**src/rtl/lc3b_mem_if_if.sv**
```systemverilog
// ---------------------------------------------------------------------------
// lc3b_mem_if_if
// Bus bundle between the LC-3b datapath/control pair, the memory-interface
// stage and the physical memory port.
//
// CPU side     : mem_read, mem_write, mem_byte, mem_address, mem_wdata  (to stage)
//                mem_resp, mem_rdata, mem_err                           (from stage)
// Physical side: pmem_read, pmem_write, pmem_address, pmem_wdata,
//                pmem_wmask                                             (from stage)
//                pmem_resp, pmem_rdata                                  (to stage)
//
// slave  : view of the memory-interface stage itself
// master : view of the surrounding environment (CPU plus physical memory)
// ---------------------------------------------------------------------------
interface lc3b_mem_if_if;
    logic        mem_read;
    logic        mem_write;
    logic        mem_byte;
    logic [15:0] mem_address;
    logic [15:0] mem_wdata;
    logic        mem_resp;
    logic [15:0] mem_rdata;
    logic        mem_err;

    logic        pmem_read;
    logic        pmem_write;
    logic [15:0] pmem_address;
    logic [15:0] pmem_wdata;
    logic [1:0]  pmem_wmask;
    logic        pmem_resp;
    logic [15:0] pmem_rdata;

    modport slave (
        input  mem_read, mem_write, mem_byte, mem_address, mem_wdata,
        input  pmem_resp, pmem_rdata,
        output mem_resp, mem_rdata, mem_err,
        output pmem_read, pmem_write, pmem_address, pmem_wdata, pmem_wmask
    );

    modport master (
        output mem_read, mem_write, mem_byte, mem_address, mem_wdata,
        output pmem_resp, pmem_rdata,
        input  mem_resp, mem_rdata, mem_err,
        input  pmem_read, pmem_write, pmem_address, pmem_wdata, pmem_wmask
    );
endinterface

```
**src/rtl/lc3b_mem_if.sv**
```systemverilog
// ---------------------------------------------------------------------------
// lc3b_mem_if
// Registered memory-interface stage for the LC-3b. Captures one CPU memory
// request, drives the physical memory port with a held strobe until
// pmem_resp (or a watchdog timeout), then returns a one-cycle mem_resp with
// mem_err. Handles STB byte-lane steering and flags misaligned word accesses
// without touching physical memory. Every output comes straight from a flop.
//
// Ports:
//   clk   - clock, all state on rising edge
//   rst_n - asynchronous active-low reset
//   bus   - lc3b_mem_if_if.slave (CPU request/response + physical port)
//
// Parameters:
//   TIMEOUT - max cycles spent strobing without pmem_resp (1..65535)
// ---------------------------------------------------------------------------
module lc3b_mem_if #(
    parameter int unsigned TIMEOUT = 255
) (
    input  logic          clk,
    input  logic          rst_n,
    lc3b_mem_if_if.slave  bus
);

    typedef enum logic [1:0] {
        IDLE = 2'd0,
        BUSY = 2'd1,
        DONE = 2'd2
    } state_t;

    // The counter starts at 0 in the first strobe cycle, so the last allowed
    // cycle is TIMEOUT-1; this gives exactly TIMEOUT strobe cycles.
    localparam logic [15:0] TIMEOUT_LAST = 16'(TIMEOUT - 1);

    state_t      state, state_next;
    logic [15:0] wait_cnt, wait_cnt_next;

    logic        mem_resp_q,     mem_resp_d;
    logic [15:0] mem_rdata_q,    mem_rdata_d;
    logic        mem_err_q,      mem_err_d;
    logic        pmem_read_q,    pmem_read_d;
    logic        pmem_write_q,   pmem_write_d;
    logic [15:0] pmem_address_q, pmem_address_d;
    logic [15:0] pmem_wdata_q,   pmem_wdata_d;
    logic [1:0]  pmem_wmask_q,   pmem_wmask_d;

    logic        req_valid;
    logic        req_write;
    logic        misaligned;

    // A simultaneous read+write is treated as a write.
    assign req_valid  = bus.mem_read | bus.mem_write;
    assign req_write  = bus.mem_write;
    assign misaligned = ~bus.mem_byte & bus.mem_address[0];

    always_comb begin
        state_next     = state;
        wait_cnt_next  = wait_cnt;
        mem_resp_d     = 1'b0;
        mem_err_d      = 1'b0;
        mem_rdata_d    = mem_rdata_q;
        pmem_read_d    = pmem_read_q;
        pmem_write_d   = pmem_write_q;
        pmem_address_d = pmem_address_q;
        pmem_wdata_d   = pmem_wdata_q;
        pmem_wmask_d   = pmem_wmask_q;

        case (state)
            IDLE: begin
                if (req_valid) begin
                    if (misaligned) begin
                        // Rejected without any physical access.
                        state_next = DONE;
                        mem_resp_d = 1'b1;
                        mem_err_d  = 1'b1;
                    end else begin
                        state_next     = BUSY;
                        wait_cnt_next  = 16'd0;
                        pmem_read_d    = ~req_write;
                        pmem_write_d   = req_write;
                        pmem_address_d = {bus.mem_address[15:1], 1'b0};
                        // Byte stores replicate the low byte on both lanes;
                        // the mask picks the lane that memory actually writes.
                        if (bus.mem_byte) begin
                            pmem_wdata_d = {bus.mem_wdata[7:0], bus.mem_wdata[7:0]};
                        end else begin
                            pmem_wdata_d = bus.mem_wdata;
                        end
                        if (!req_write) begin
                            pmem_wmask_d = 2'b00;
                        end else if (!bus.mem_byte) begin
                            pmem_wmask_d = 2'b11;
                        end else if (bus.mem_address[0]) begin
                            pmem_wmask_d = 2'b10;
                        end else begin
                            pmem_wmask_d = 2'b01;
                        end
                    end
                end
            end

            BUSY: begin
                // pmem_resp takes priority over a timeout on the same edge.
                if (bus.pmem_resp) begin
                    state_next   = DONE;
                    mem_resp_d   = 1'b1;
                    pmem_read_d  = 1'b0;
                    pmem_write_d = 1'b0;
                    if (pmem_read_q) begin
                        mem_rdata_d = bus.pmem_rdata;
                    end
                end else if (wait_cnt == TIMEOUT_LAST) begin
                    state_next   = DONE;
                    mem_resp_d   = 1'b1;
                    mem_err_d    = 1'b1;
                    pmem_read_d  = 1'b0;
                    pmem_write_d = 1'b0;
                    if (pmem_read_q) begin
                        mem_rdata_d = 16'h0000;
                    end
                end else begin
                    wait_cnt_next = wait_cnt + 16'd1;
                end
            end

            DONE: begin
                // Requests seen here are ignored; the IDLE cycle that follows
                // picks up anything still being held.
                state_next = IDLE;
            end

            default: begin
                state_next = IDLE;
            end
        endcase
    end

    always_ff @(posedge clk or negedge rst_n) begin
        if (!rst_n) begin
            state          <= IDLE;
            wait_cnt       <= 16'd0;
            mem_resp_q     <= 1'b0;
            mem_rdata_q    <= 16'h0000;
            mem_err_q      <= 1'b0;
            pmem_read_q    <= 1'b0;
            pmem_write_q   <= 1'b0;
            pmem_address_q <= 16'h0000;
            pmem_wdata_q   <= 16'h0000;
            pmem_wmask_q   <= 2'b00;
        end else begin
            state          <= state_next;
            wait_cnt       <= wait_cnt_next;
            mem_resp_q     <= mem_resp_d;
            mem_rdata_q    <= mem_rdata_d;
            mem_err_q      <= mem_err_d;
            pmem_read_q    <= pmem_read_d;
            pmem_write_q   <= pmem_write_d;
            pmem_address_q <= pmem_address_d;
            pmem_wdata_q   <= pmem_wdata_d;
            pmem_wmask_q   <= pmem_wmask_d;
        end
    end

    assign bus.mem_resp     = mem_resp_q;
    assign bus.mem_rdata    = mem_rdata_q;
    assign bus.mem_err      = mem_err_q;
    assign bus.pmem_read    = pmem_read_q;
    assign bus.pmem_write   = pmem_write_q;
    assign bus.pmem_address = pmem_address_q;
    assign bus.pmem_wdata   = pmem_wdata_q;
    assign bus.pmem_wmask   = pmem_wmask_q;

endmodule

```
**src/flat_wrapper.sv**
```systemverilog
// flat-port wrapper written by rule: the top's interface ports become plain ports
module lc3b_mem_if_flat 
#(
    parameter int unsigned TIMEOUT = 255
)
  (clk, rst_n, bus_mem_read, bus_mem_write, bus_mem_byte, bus_mem_address, bus_mem_wdata, bus_pmem_resp, bus_pmem_rdata, bus_mem_resp, bus_mem_rdata, bus_mem_err, bus_pmem_read, bus_pmem_write, bus_pmem_address, bus_pmem_wdata, bus_pmem_wmask);
  lc3b_mem_if_if bus_i ();
  input  logic clk;
  input  logic rst_n;
  input wire logic [$bits(bus_i.mem_read)-1:0] bus_mem_read;
  input wire logic [$bits(bus_i.mem_write)-1:0] bus_mem_write;
  input wire logic [$bits(bus_i.mem_byte)-1:0] bus_mem_byte;
  input wire logic [$bits(bus_i.mem_address)-1:0] bus_mem_address;
  input wire logic [$bits(bus_i.mem_wdata)-1:0] bus_mem_wdata;
  input wire logic [$bits(bus_i.pmem_resp)-1:0] bus_pmem_resp;
  input wire logic [$bits(bus_i.pmem_rdata)-1:0] bus_pmem_rdata;
  output wire logic [$bits(bus_i.mem_resp)-1:0] bus_mem_resp;
  output wire logic [$bits(bus_i.mem_rdata)-1:0] bus_mem_rdata;
  output wire logic [$bits(bus_i.mem_err)-1:0] bus_mem_err;
  output wire logic [$bits(bus_i.pmem_read)-1:0] bus_pmem_read;
  output wire logic [$bits(bus_i.pmem_write)-1:0] bus_pmem_write;
  output wire logic [$bits(bus_i.pmem_address)-1:0] bus_pmem_address;
  output wire logic [$bits(bus_i.pmem_wdata)-1:0] bus_pmem_wdata;
  output wire logic [$bits(bus_i.pmem_wmask)-1:0] bus_pmem_wmask;
  assign bus_i.mem_read = bus_mem_read;
  assign bus_i.mem_write = bus_mem_write;
  assign bus_i.mem_byte = bus_mem_byte;
  assign bus_i.mem_address = bus_mem_address;
  assign bus_i.mem_wdata = bus_mem_wdata;
  assign bus_i.pmem_resp = bus_pmem_resp;
  assign bus_i.pmem_rdata = bus_pmem_rdata;
  assign bus_mem_resp = bus_i.mem_resp;
  assign bus_mem_rdata = bus_i.mem_rdata;
  assign bus_mem_err = bus_i.mem_err;
  assign bus_pmem_read = bus_i.pmem_read;
  assign bus_pmem_write = bus_i.pmem_write;
  assign bus_pmem_address = bus_i.pmem_address;
  assign bus_pmem_wdata = bus_i.pmem_wdata;
  assign bus_pmem_wmask = bus_i.pmem_wmask;
  lc3b_mem_if #(.TIMEOUT(TIMEOUT)) u_core (.clk(clk), .rst_n(rst_n), .bus(bus_i));
endmodule
```
**config.mk**
```make
export PLATFORM = asap7
export DESIGN_NAME = lc3b_mem_if_flat
export DESIGN_NICKNAME = d
export VERILOG_FILES = /design/src/rtl/lc3b_mem_if_if.sv /design/src/rtl/lc3b_mem_if.sv /design/src/flat_wrapper.sv
export SDC_FILE = /design/constraint.sdc
export NUM_CORES = 1
export LEC_CHECK = 0
export BUFFER_PORTS_ARGS = -buffer_cell BUFx2_ASAP7_75t_R
export CORE_UTILIZATION = 40
export CORNER = WC
export CTS_BUF_LIST = BUFx16f_ASAP7_75t_R
export CTS_CLUSTER_SIZE = 12
export DETAILED_ROUTE_END_ITERATION = 10
export HOLD_SLACK_MARGIN = 5.0
export PLACE_DENSITY = 0.69
export REMOVE_ABC_BUFFERS = 1
export SYNTH_ARGS = -nofsm -noshare
export SYNTH_HDL_FRONTEND = slang
export SYNTH_SLANG_ARGS = --single-unit
```
**constraint.sdc**
```tcl
# times in ps, capacitances in fF
create_clock -name clk -period 1150 [get_ports clk]
set_clock_uncertainty 5 [all_clocks]
set_input_delay 230 -clock clk [delete_from_list [all_inputs] [get_ports clk]]
set_output_delay 230 -clock clk [all_outputs]
set_load 0.5 [all_outputs]
```
After elaboration in Yosys (flattened, before gate mapping)

Cells that the tools add are included.

Register bits after elaboration: 71
Output and inout bits: 54
Memories: 0
ROM bits: 0
Bits in writable memories: 0
Latch bits: 0
Word-level logic and storage cells: 64

Shift operators: 0
Equal/unequal tests: 7
$mul: 0
Add/subtract/negate cells: 1
Bitwise logic cells: 5
Divide/modulo/power cells: 0
Magnitude comparators: 0
Reduce and logical (&&, ||, !) cells: 8
Mux-type cells: 33

Operators by type and width:

| operator                | number |
|---|---|
| $mux W16                | 9 |
| $pmux W16 S2            | 1 |
| $add A16 B1 Y16 const B | 1 |
| $eq A16 B8 Y1 const B   | 1 |
| $mux W2                 | 7 |
| $mux W1                 | 11 |
| $pmux W1 S2             | 4 |
| $ne A2 B2 Y1 const B    | 3 |
| $reduce_and A3 Y1       | 2 |
| $reduce_and A5 Y1       | 1 |
| $pmux W2 S2             | 1 |
| $reduce_and A4 Y1       | 1 |
| $reduce_bool A2 Y1      | 2 |
| $ne A3 B2 Y1 const B    | 1 |
| $not A1 Y1              | 3 |
| $eq A2 B1 Y1 const B    | 1 |
| $logic_not A2 Y1        | 1 |
| $ne A2 B1 Y1 const B    | 1 |
| $reduce_and A2 Y1       | 1 |
| $and A1 B1 Y1           | 1 |
| $or A1 B1 Y1            | 1 |

Longest topological paths before layout

Gate-level depths: netlist (run 1).

Depth in word-level cells: 5
Depth in mapped cells: 8
Gate-level depth less buffers: 5

Worst setup path after synthesis (run 1)

No wires, ideal clock.

Kind: in2reg
From: input bus_mem_address[0]
To: register u_core.wait_cnt[15]
Stages: 6
Setup time: 39.7 ps
Path slack: 659.7 ps
Data required time: 1,105.3 ps
Data arrival time: 445.5 ps
Path through: INVx1 > OA22x2 > OA21x2 > BUFx2 > OA211x2 > AOI22x1

Longest elaborated chain between the ends: 3

Ends and longest elaborated chain:

| element                            | line               | RTL |
|---|---|---|
| start, declared                    | flat_wrapper.sv:13 | `input wire logic [$bits(bus_i.mem_address)-1:0] bus_mem_address;` |
| $and A1 B1 Y1                      | lc3b_mem_if.sv:54  | `assign misaligned = ~bus.mem_byte & bus.mem_address[0];` |
| $ne A2 B2 Y1 (no source line)      | --                 |  |
| $reduce_and A5 Y1 (no source line) | --                 |  |
| end signal, assigned               | lc3b_mem_if.sv:152 | `wait_cnt <= wait_cnt_next;` |
| end, declared                      | lc3b_mem_if.sv:36  | `logic [15:0] wait_cnt, wait_cnt_next;` |

No other way between the ends.
A chain may end at the register's enable or synchronous reset.

Final worst setup path (run 1)

From: input bus_mem_byte
To: register u_core.pmem_wdata_q[9] (netlist: u_core.bus.pmem_wdata[9])

Longest elaborated chain between the ends: 4
Elaborated cells between the ends (all ways): 5
Classes of those cells: mux: 1; bitwise: 3; reduce/logical: 1

Ends and longest elaborated chain:

| element                            | line               | RTL |
|---|---|---|
| start, declared                    | flat_wrapper.sv:12 | `input wire logic [$bits(bus_i.mem_byte)-1:0] bus_mem_byte;` |
| $not A1 Y1                         | lc3b_mem_if.sv:54  |  |
| $and A1 B1 Y1                      | lc3b_mem_if.sv:54  |  |
| $not A1 Y1 (no source line)        | --                 |  |
| $reduce_and A3 Y1 (no source line) | --                 |  |
| end signal, assigned               | lc3b_mem_if.sv:159 | `pmem_wdata_q <= pmem_wdata_d;` |
| end, declared                      | lc3b_mem_if.sv:44  | `logic [15:0] pmem_wdata_q, pmem_wdata_d;` |

Parallel ways exist; a longest one is shown, timed or not.

==> results.py, run 1 <==
metrics = {
    "clock_tree": {
        "cts_root_buf": "BUFx16f",
        "clk_pin_slew_ps": 14,
        "cts_num_sinks": 71,
        "cts_tree": "done",
        "holdBufCountCts": 0,
        "cts_resized": 0,
        "cts_setup_buffers": 0,
        "cts_made_buffers": 9,
        "insertion_delay_ps": 64,
        "cts_buffer_depth": 2,
        "htree_levels": 3,
    },
    "routing": {
        "vias": 4216,
        "routed_via_density": 6.56,
        "drtPass1Iterations": 4,
        "drt-initial-drc-count": 128,
        "ant_nets": 0,
        "routedWlPerCell_um": 1.86,
        "wl_um": 1190,
        "drc": 0,
    },
    "synth": {
        "synth_xor_area_share_pct": 0,
        "synth_simple_gate_area_share_pct": 19.2,
        "synth_compound_area_share_pct": 19.0,
        "yosys_warnings": 1,
        "avgSynthCellArea_um2": 0.137,
        "synth_comb_area_leader": "simple AND/OR/NAND/NOR gates",
        "synth_fa_ha_area_share_pct": 0,
        "ys_seq_area_share_pct": 49.9,
        "ys_types": 35,
        "synthArstFlopShare_pct": 100,
        "synth-seq-cells": 71,
        "synth_flop_cell": "DFFASRHQNx1",
        "netlist_instances": 392,
        "syn_area_um2": 53.9,
    },
    "sta": {
        "fmax_ghz": 1.57,
        "fin_tns_setup_ps": 0,
        "fin_ws_ps": 514,
        "tightest_slew_ps": 286,
        "finalSetupViolCount": 0,
        "drv_slew": 0,
        "fin_crit_sh_pct": 55.3,
        "rsz0062_at_grt": "no",
        "slew_headroom_pct": 10.6,
        "fin_crit_ps": 636,
        "finalHoldViolCount": 0,
    },
    "min_path": {
        "hold_path_class": "flip-flop to flip-flop",
    },
    "finish": {
        "utilization_pct": 52.0,
        "area_delta_synth_final_pct": 26.5,
        "drive_gt1_share_pct": 30.8,
        "multi_input_area_um2": 20.6,
        "final_nets": 609,
        "diodes": 0,
        "nFillCells": 704,
        "register_area_um2": 26.9,
    },
    "global_route": {
        "grt_use_m4_pct": 2.66,
        "use_m2_pct": 18.5,
        "grt_pass1_vias": 3910,
        "grt-ovfl-total": 0,
        "grt_pass1_wl_um": 1870,
        "top_usage_layer": "M2",
        "m3_usage_pct": 14.6,
        "grt.total_usage_pct": 7.94,
        "grt_start_max_net_pins": 39,
    },
    "place": {
        "portBuffers": 106,
        "dp_hpwl_um": 875,
        "place_ws_ps": 452,
        "gp_congestion": 0.541,
    },
    "setup_path": {
        "crit_required_ps": 1194,
        "crit_type": "input pin to flip-flop",
        "critPathCaptureType": "flip-flop",
        "crit_arrival_ps": 680,
        "cp-start-kind": "input pin",
        "crit_path_max_fanout": 26,
    },
    "die": {
        "die_area_um2": 185,
        "die_y_um": 13.6,
        "rows": 42,
        "die_w_um": 13.6,
        "io_pins": 108,
        "start_util_pct": 41.1,
        "core_area_um2": 131,
    },
    "status": {
        "status": "finished, final reports clean",
    },
    "run": {
        "cap_violations": 0,
    },
    "power_and_ir_drop": {
        "post-layout-total-power_mw": 0.267,
        "p_leak_nw": 642,
        "power.density_nw_per_um2": 3910,
        "ir_drop_mv": 1.32,
    },
}
[through the flow]
step / cells / cell area, µm² / hold WS (ps)
final: 643 / 68.2 / 79.8
after global routing: 643 / 68.2 / 84.3
after CTS: 643 / 68.2 / 81.5
after detailed placement: 628 / 64.9 / 81.5
after global placement: 628 / 64.9 / 79.4
after floorplan: 435 / 54.5 / 75.7
[area by class of cell]
| type | count | share of cell area [%] |
|---|---|---|
| Clock inverter | 6 | 0.535 |
| Inverter | 88 | 5.65 |
| Multi-Input combinational cell | 204 | 30.2 |
| Tie cell | 72 | 4.62 |
| Tap cell | 84 | 3.59 |
| Timing Repair Buffer | 109 | 11.7 |
| Sequential cell | 71 | 39.5 |
| Clock buffer | 9 | 4.23 |
[placed cells by master (no fill, tap or decap), types with 12 or more instances in the layout]
cell and n:
BUFx2 108, INVx1 90, DFFASRHQNx1 71, TIEHIx1 71
AO21x1 45, AND3x1 31, AND4x1 24, OA211x2 17
NAND2x1 12
[kinds of logic after synthesis]
kind of cell,Yosys count
other cells,2
flops,71
simple gates,109
compound gates,95
buf+inv,115
[worst paths after layout]
kind	startpoint	to	slack, ps	depth (start not counted)
worst min register to register	u_core.bus.pmem_wdata[8]	u_core.bus.pmem_wdata[8]	80	1
min in group asynchronous	rst_n	u_core.bus.mem_rdata[2]	190	1
worst min-delay path	u_core.bus.pmem_wdata[8]	u_core.bus.pmem_wdata[8]	80	1
max in group asynchronous	rst_n	u_core.bus.pmem_address[15]	748	2
worst max register to register	u_core.state[1]	u_core.bus.pmem_wdata[9]	593	5
worst max-delay path	bus_mem_byte	u_core.bus.pmem_wdata[9]	514	6
[worst max-delay path, cell delays in order]
cell and delay, ps:
BUFx2 27, INVx1 105, NAND2x1 43, NAND2x1 146, BUFx2 97, AOI21x1 22
[power by group]
| part | switching (mW) | leakage [nW] | internal [mW] |
|---|---|---|---|
| Combinational | 0.0545 | 417 | 0.0501 |
| Sequential | 0.00992 | 157 | 0.0842 |
| Clock | 0.0241 | 68.2 | 0.0430 |
[layer usage]
layer	wire length [µm]	vias to the layer above
M7	0	-
M5	72	0
M2	437	2247
M6	0	0
M4	145	71
M3	538	330
M1	-	1568
[state kept, by name, summed over array words and instances (netlist names)]
name                     cells
u_core.bus.mem_err           1
u_core.bus.mem_rdata        16
u_core.bus.mem_resp          1
u_core.bus.pmem_address     15
u_core.bus.pmem_read         1
u_core.bus.pmem_wdata       16
u_core.bus.pmem_wmask        2
u_core.bus.pmem_write        1
u_core.state                 2
u_core.wait_cnt             16
[cell usage after synthesis (4+ instances only)]
cell type	number	share of area, %
OA22x2	5	1.4
OR4x2	6	1.3
AO21x1	45	7.3
AND4x1	24	4.5
NOR2x1	8	1.3
AND3x1	31	5.0
AOI21x1	9	1.9
BUFx2	18	2.4
AND2x2	9	1.5
OR3x1	7	1.1
OAI21x1	5	1.1
NAND2x1	12	1.9
INVx1	88	7.1
BUFx6f	4	1.1
AO221x2	4	1.2
OA211x2	17	3.7
DFFASRHQNx1	71	50
No activity file was read; power rests on OpenSTA's default activity.
==> run 2: changes to the inputs <==
PLACE_DENSITY = 0.71   (was 0.69)
clock period = 520 ps   (was 1150 ps; I/O delays follow)
==> run 2 against run 1 <==
  * Critical path depth down 1
  * Final area up 1.4%
  * Die area unchanged
  * Largest cell class unchanged
  * Highest routed layer unchanged
==> results.py, run 2 (synthesis gave the netlist of run 1 again) <==
metrics = {
    "setup_path": {
        "reg2reg_slack_ps": 48,
        "regToRegStartpoint": "u_core.wait_cnt[9]",
        "r2r-end": "u_core.wait_cnt[10]",
        "critPathCaptureType": "flip-flop",
        "crit_start": "u_core.wait_cnt[9]",
        "crit_type": "flip-flop to flip-flop",
        "r2r_cells": 5,
        "crit_buf_inv": 0,
        "slowest_delay_ps": 110,
        "cp-start-kind": "flip-flop",
        "crit_path_max_fanout": 11,
        "cpMaxStageDelayCell": "DFFASRHQNx1",
        "crit_required_ps": 545,
        "critical-path-top-delay-family": "compound AO/OA/AOI/OAI gates",
        "crit_chain": "AND4x1 > AND5x1 > AOI21x1 > OAI21x1 > AO221x2",
        "crit_arrival_ps": 497,
    },
    "die": {
        "die_area_um2": 185,
        "rows": 42,
        "io_pins": 108,
        "die_w_um": 13.6,
        "core_area_um2": 131,
        "start_util_pct": 41.1,
        "die_y_um": 13.6,
    },
    "place": {
        "portBuffers": 106,
        "dp_hpwl_um": 894,
        "place_ws_ps": 54.3,
        "gp_congestion": 0.560,
    },
    "clock_tree": {
        "cts_made_buffers": 9,
        "cts_tree": "done",
        "cts_root_buf": "BUFx16f",
        "insertion_delay_ps": 65,
        "cts_setup_buffers": 0,
        "clk_pin_slew_ps": 15,
        "holdBufCountCts": 0,
        "htree_levels": 3,
        "cts_num_sinks": 71,
        "cts_resized": 0,
        "cts_buffer_depth": 2,
    },
    "status": {
        "status": "finished, final reports clean",
    },
    "global_route": {
        "grt_start_max_net_pins": 40,
        "m3_usage_pct": 15.3,
        "top_usage_layer": "M2",
        "grt_pass1_vias": 3864,
        "grt-ovfl-total": 0,
        "use_m2_pct": 18.1,
        "grt_pass1_wl_um": 1900,
        "grt_use_m4_pct": 3.38,
        "grt.total_usage_pct": 8.20,
    },
    "routing": {
        "drtPass1Iterations": 4,
        "vias": 4281,
        "routedWlPerCell_um": 1.87,
        "routed_via_density": 6.53,
        "drc": 0,
        "ant_nets": 0,
        "wl_um": 1230,
        "drt-initial-drc-count": 122,
    },
    "power_and_ir_drop": {
        "power.density_nw_per_um2": 8560,
        "ir_drop_mv": 3.35,
        "p_leak_nw": 658,
    },
    "sta": {
        "fin_tns_setup_ps": 0,
        "drv_slew": 0,
        "finalSetupViolCount": 0,
        "rsz0062_at_grt": "no",
        "fin_ws_ps": 47.6,
        "finalHoldViolCount": 0,
        "fin_crit_sh_pct": 90.8,
        "slew_headroom_pct": 34.1,
        "tightest_slew_ps": 211,
        "fin_crit_ps": 472,
        "fmax_ghz": 2.12,
    },
    "finish": {
        "area_delta_synth_final_pct": 28.3,
        "register_area_um2": 26.9,
        "final_common_cell": "BUFx2",
        "layout_common_cells": "BUFx2 (117), INVx1 (91), DFFASRHQNx1 (71), TIEHIx1 (71), AO21x1 (45)",
        "diodes": 0,
        "multi_input_area_um2": 20.6,
        "nFillCells": 697,
        "drive_gt1_share_pct": 32.2,
        "final_nets": 621,
    },
    "min_path": {
        "hold_path_class": "input pin to asynchronous set/reset pin",
    },
    "run": {
        "cap_violations": 0,
    },
}
## run 2: cell count changes in the layout (fill, tap and decap cells not counted), sizes merged
cell,change
BUF,+12
INV,+1
## run 2: metrics by stage
step                      power, mW  area (µm²)  std cells  hold slack, ps  utilization (%)
final                         0.592        69.1        656            66.5             52.8
after global placement        0.442        65.8        640            78.3             50.2
after floorplan               0.357        54.5        435            70.8                -
after detailed placement      0.445        65.8        640            78.8             50.2
after global routing          0.616        69.1        656            69.1             52.8
after CTS                     0.595        69.1        656            69.6             52.8
## run 2: layout make-up
cell class	count	share of cell area, %
Clock buffer	9	4.18
Clock inverter	7	0.590
Inverter	88	5.57
Multi-Input combinational cell	204	29.8
Sequential cell	71	38.9
Tap cell	84	3.54
Tie cell	72	4.56
Timing Repair Buffer	121	12.8
## run 2: per-layer routing
metal	part of all wire (%)	routed length, µm
M2	36	441
M3	45	556
M4	12	147
M5	6.7	82
M6	0	0
M7	0	0
## run 2: worst max path at each step
stage / end / slack (ps) / cells past startpoint
4_1_cts: u_core.wait_cnt[10] / 51 / 5
2_1_floorplan: u_core.bus.pmem_address[10] / -102 / 4
3_3_place_gp: u_core.wait_cnt[6] / 63 / 5
3_5_place_dp: u_core.wait_cnt[6] / 54 / 5
5_1_grt: u_core.wait_cnt[2] / 31 / 5
6_report: u_core.wait_cnt[10] / 48 / 5
## run 2: worst register-to-register path, delay by kind of cell, from the launching register on
family	cells	stage delay [ps]
flip-flops	1	110
AO/OA/AOI/OAI	3	193
AND/OR/NAND/NOR	2	130
## run 2: where the power goes
part | switching, mW | internal (mW) | total (mW)
registers | 0.0213 | 0.186 | 0.208
logic | 0.121 | 0.114 | 0.235
clock network | 0.0536 | 0.0954 | 0.149
total | 0.196 | 0.395 | 0.592
==> run 3: changes to the inputs <==
CORE_MARGIN = 2   (was unset)
==> run 3 against run 2 <==
  * Sequential share of layout area increased by 0.20 points
  * Via count increased by 1.6%
  * Critical path depth unchanged
  * Combinational power about the same
  * Critical path type unchanged
  * Sequential power about the same
==> results.py, run 3 (synthesis gave the netlist of run 1 again) <==
metrics = {
    "finish": {
        "final_common_cell": "BUFx2",
        "final_nets": 619,
        "layout_common_cells": "BUFx2 (117), INVx1 (90), DFFASRHQNx1 (71), TIEHIx1 (71), AO21x1 (45)",
        "final_cells": 651,
        "area_delta_synth_final_pct": 27.7,
        "diodes": 0,
        "utilization_pct": 52.7,
        "drive_gt1_share_pct": 31.7,
    },
    "routing": {
        "drc": 0,
        "m3_wirelength_um": 578,
        "drt-initial-drc-count": 105,
        "wl_m2_um": 485,
        "routedWlPerCell_um": 2.01,
        "wl_um": 1310,
        "vias": 4351,
        "m4RoutedLength_um": 133,
        "routed_via_density": 6.68,
        "ant_nets": 0,
        "drtPass1Iterations": 4,
    },
    "die": {
        "die_area_um2": 244,
        "die_y_um": 15.6,
        "rows": 42,
        "start_util_pct": 41.3,
        "core_area_um2": 130,
        "io_pins": 108,
        "die_w_um": 15.6,
    },
    "sta": {
        "drv_slew": 0,
        "tightest_slew_ps": 212,
        "slew_headroom_pct": 33.6,
        "fmax_ghz": 2.16,
        "timing.hold.ws_ps": 59.9,
        "fin_crit_ps": 462,
        "rsz0062_at_grt": "no",
        "fin_crit_sh_pct": 88.9,
        "fin_ws_ps": 57.7,
        "finalSetupViolCount": 0,
        "finalHoldViolCount": 0,
    },
    "place": {
        "gp_congestion": 0.565,
        "place_ws_ps": 60.4,
        "dp_hpwl_um": 983,
        "portBuffers": 106,
        "dp_cells": 638,
    },
    "clock_tree": {
        "holdBufCountCts": 0,
        "cts_made_buffers": 9,
        "htree_levels": 3,
        "cts_resized": 0,
        "cts_root_buf": "BUFx16f",
        "clk_pin_slew_ps": 14,
        "cts_num_sinks": 71,
        "insertion_delay_ps": 65,
        "cts_buffer_depth": 2,
        "cts_setup_buffers": 0,
        "cts_tree": "done",
    },
    "setup_path": {
        "crit_arrival_ps": 486,
        "crit_required_ps": 543,
        "regToRegStartpoint": "u_core.wait_cnt[4]",
        "critPathCaptureType": "flip-flop",
        "crit_start": "u_core.wait_cnt[4]",
        "cp-start-kind": "flip-flop",
        "crit_type": "flip-flop to flip-flop",
        "crit_path_max_fanout": 7,
        "r2r_cells": 5,
    },
    "power_and_ir_drop": {
        "post-layout-total-power_mw": 0.587,
        "p_leak_nw": 653,
        "ir_drop_mv": 3.27,
        "power.density_nw_per_um2": 8540,
    },
    "run": {
        "cap_violations": 0,
    },
    "global_route": {
        "grt_pass1_wl_um": 2030,
        "grt_start_max_net_pins": 38,
        "grt_pass1_vias": 3890,
        "grt.total_usage_pct": 6.42,
        "grt-ovfl-total": 0,
    },
    "status": {
        "status": "finished, final reports clean",
    },
    "min_path": {
        "hold_path_class": "input pin to asynchronous set/reset pin",
    },
}
==> run 3: cell count changes in the layout (fill, tap and decap cells not counted), sizes merged <==
cell / before / now
BUF: 130 / 128
INV: 95 / 92
==> run 3: final timing paths <==
path	endpoint	slack, ps
worst max register to register	u_core.wait_cnt[15]	58
min in group clk	u_core.bus.pmem_wdata[11]	79
worst max-delay path	u_core.wait_cnt[15]	58
max in group asynchronous	u_core.bus.pmem_wmask[0]	305
worst min register to register	u_core.bus.pmem_wdata[11]	79
worst min-delay path	u_core.bus.mem_rdata[14]	60
==> run 3: power by group <==
group	switching, mW	total, mW	internal [mW]
Clock	0.0508	0.145	0.0941
Sequential	0.0212	0.208	0.186
Combinational	0.123	0.235	0.112
==> run 3: cell type report <==
cell class              instances  area (µm²)
clock buffers                   9        2.89
clock inverters                 4       0.233
fillers                       683        61.6
inverters                      88        3.85
multi-input cells             204        20.6
flip-flops and latches         71        26.9
well taps                      84        2.45
tie cells                      72        3.15
repair buffers                119        8.70
==> run 3: per-stage QoR <==
stage / TNS (ps) / area (µm²)
2_1_floorplan: -2925 / 54.5
3_3_place_gp: 0 / 65.7
3_5_place_dp: 0 / 65.7
4_1_cts: 0 / 68.8
5_1_grt: 0 / 68.8
6_report: 0 / 68.8
==> run 3: layer usage <==
metal  up-vias  global-route usage [%]  part of all wire [%]
M2        2349                    14.7                    37
M5           0                    3.50                   8.4
M3         326                    11.4                    44
M1        1586                       -                     -
M6           0                       0                     0
M4          90                    2.22                    10
M7           -                       0                     0
==> run 3: critical path, cell delays in order, from the launching register on <==
cell,delay (ps)
DFFASRHQNx1,116
OR4x2,86
OR3x2,71
OR4x1,72
OR3x1,53
AOI22x1,22
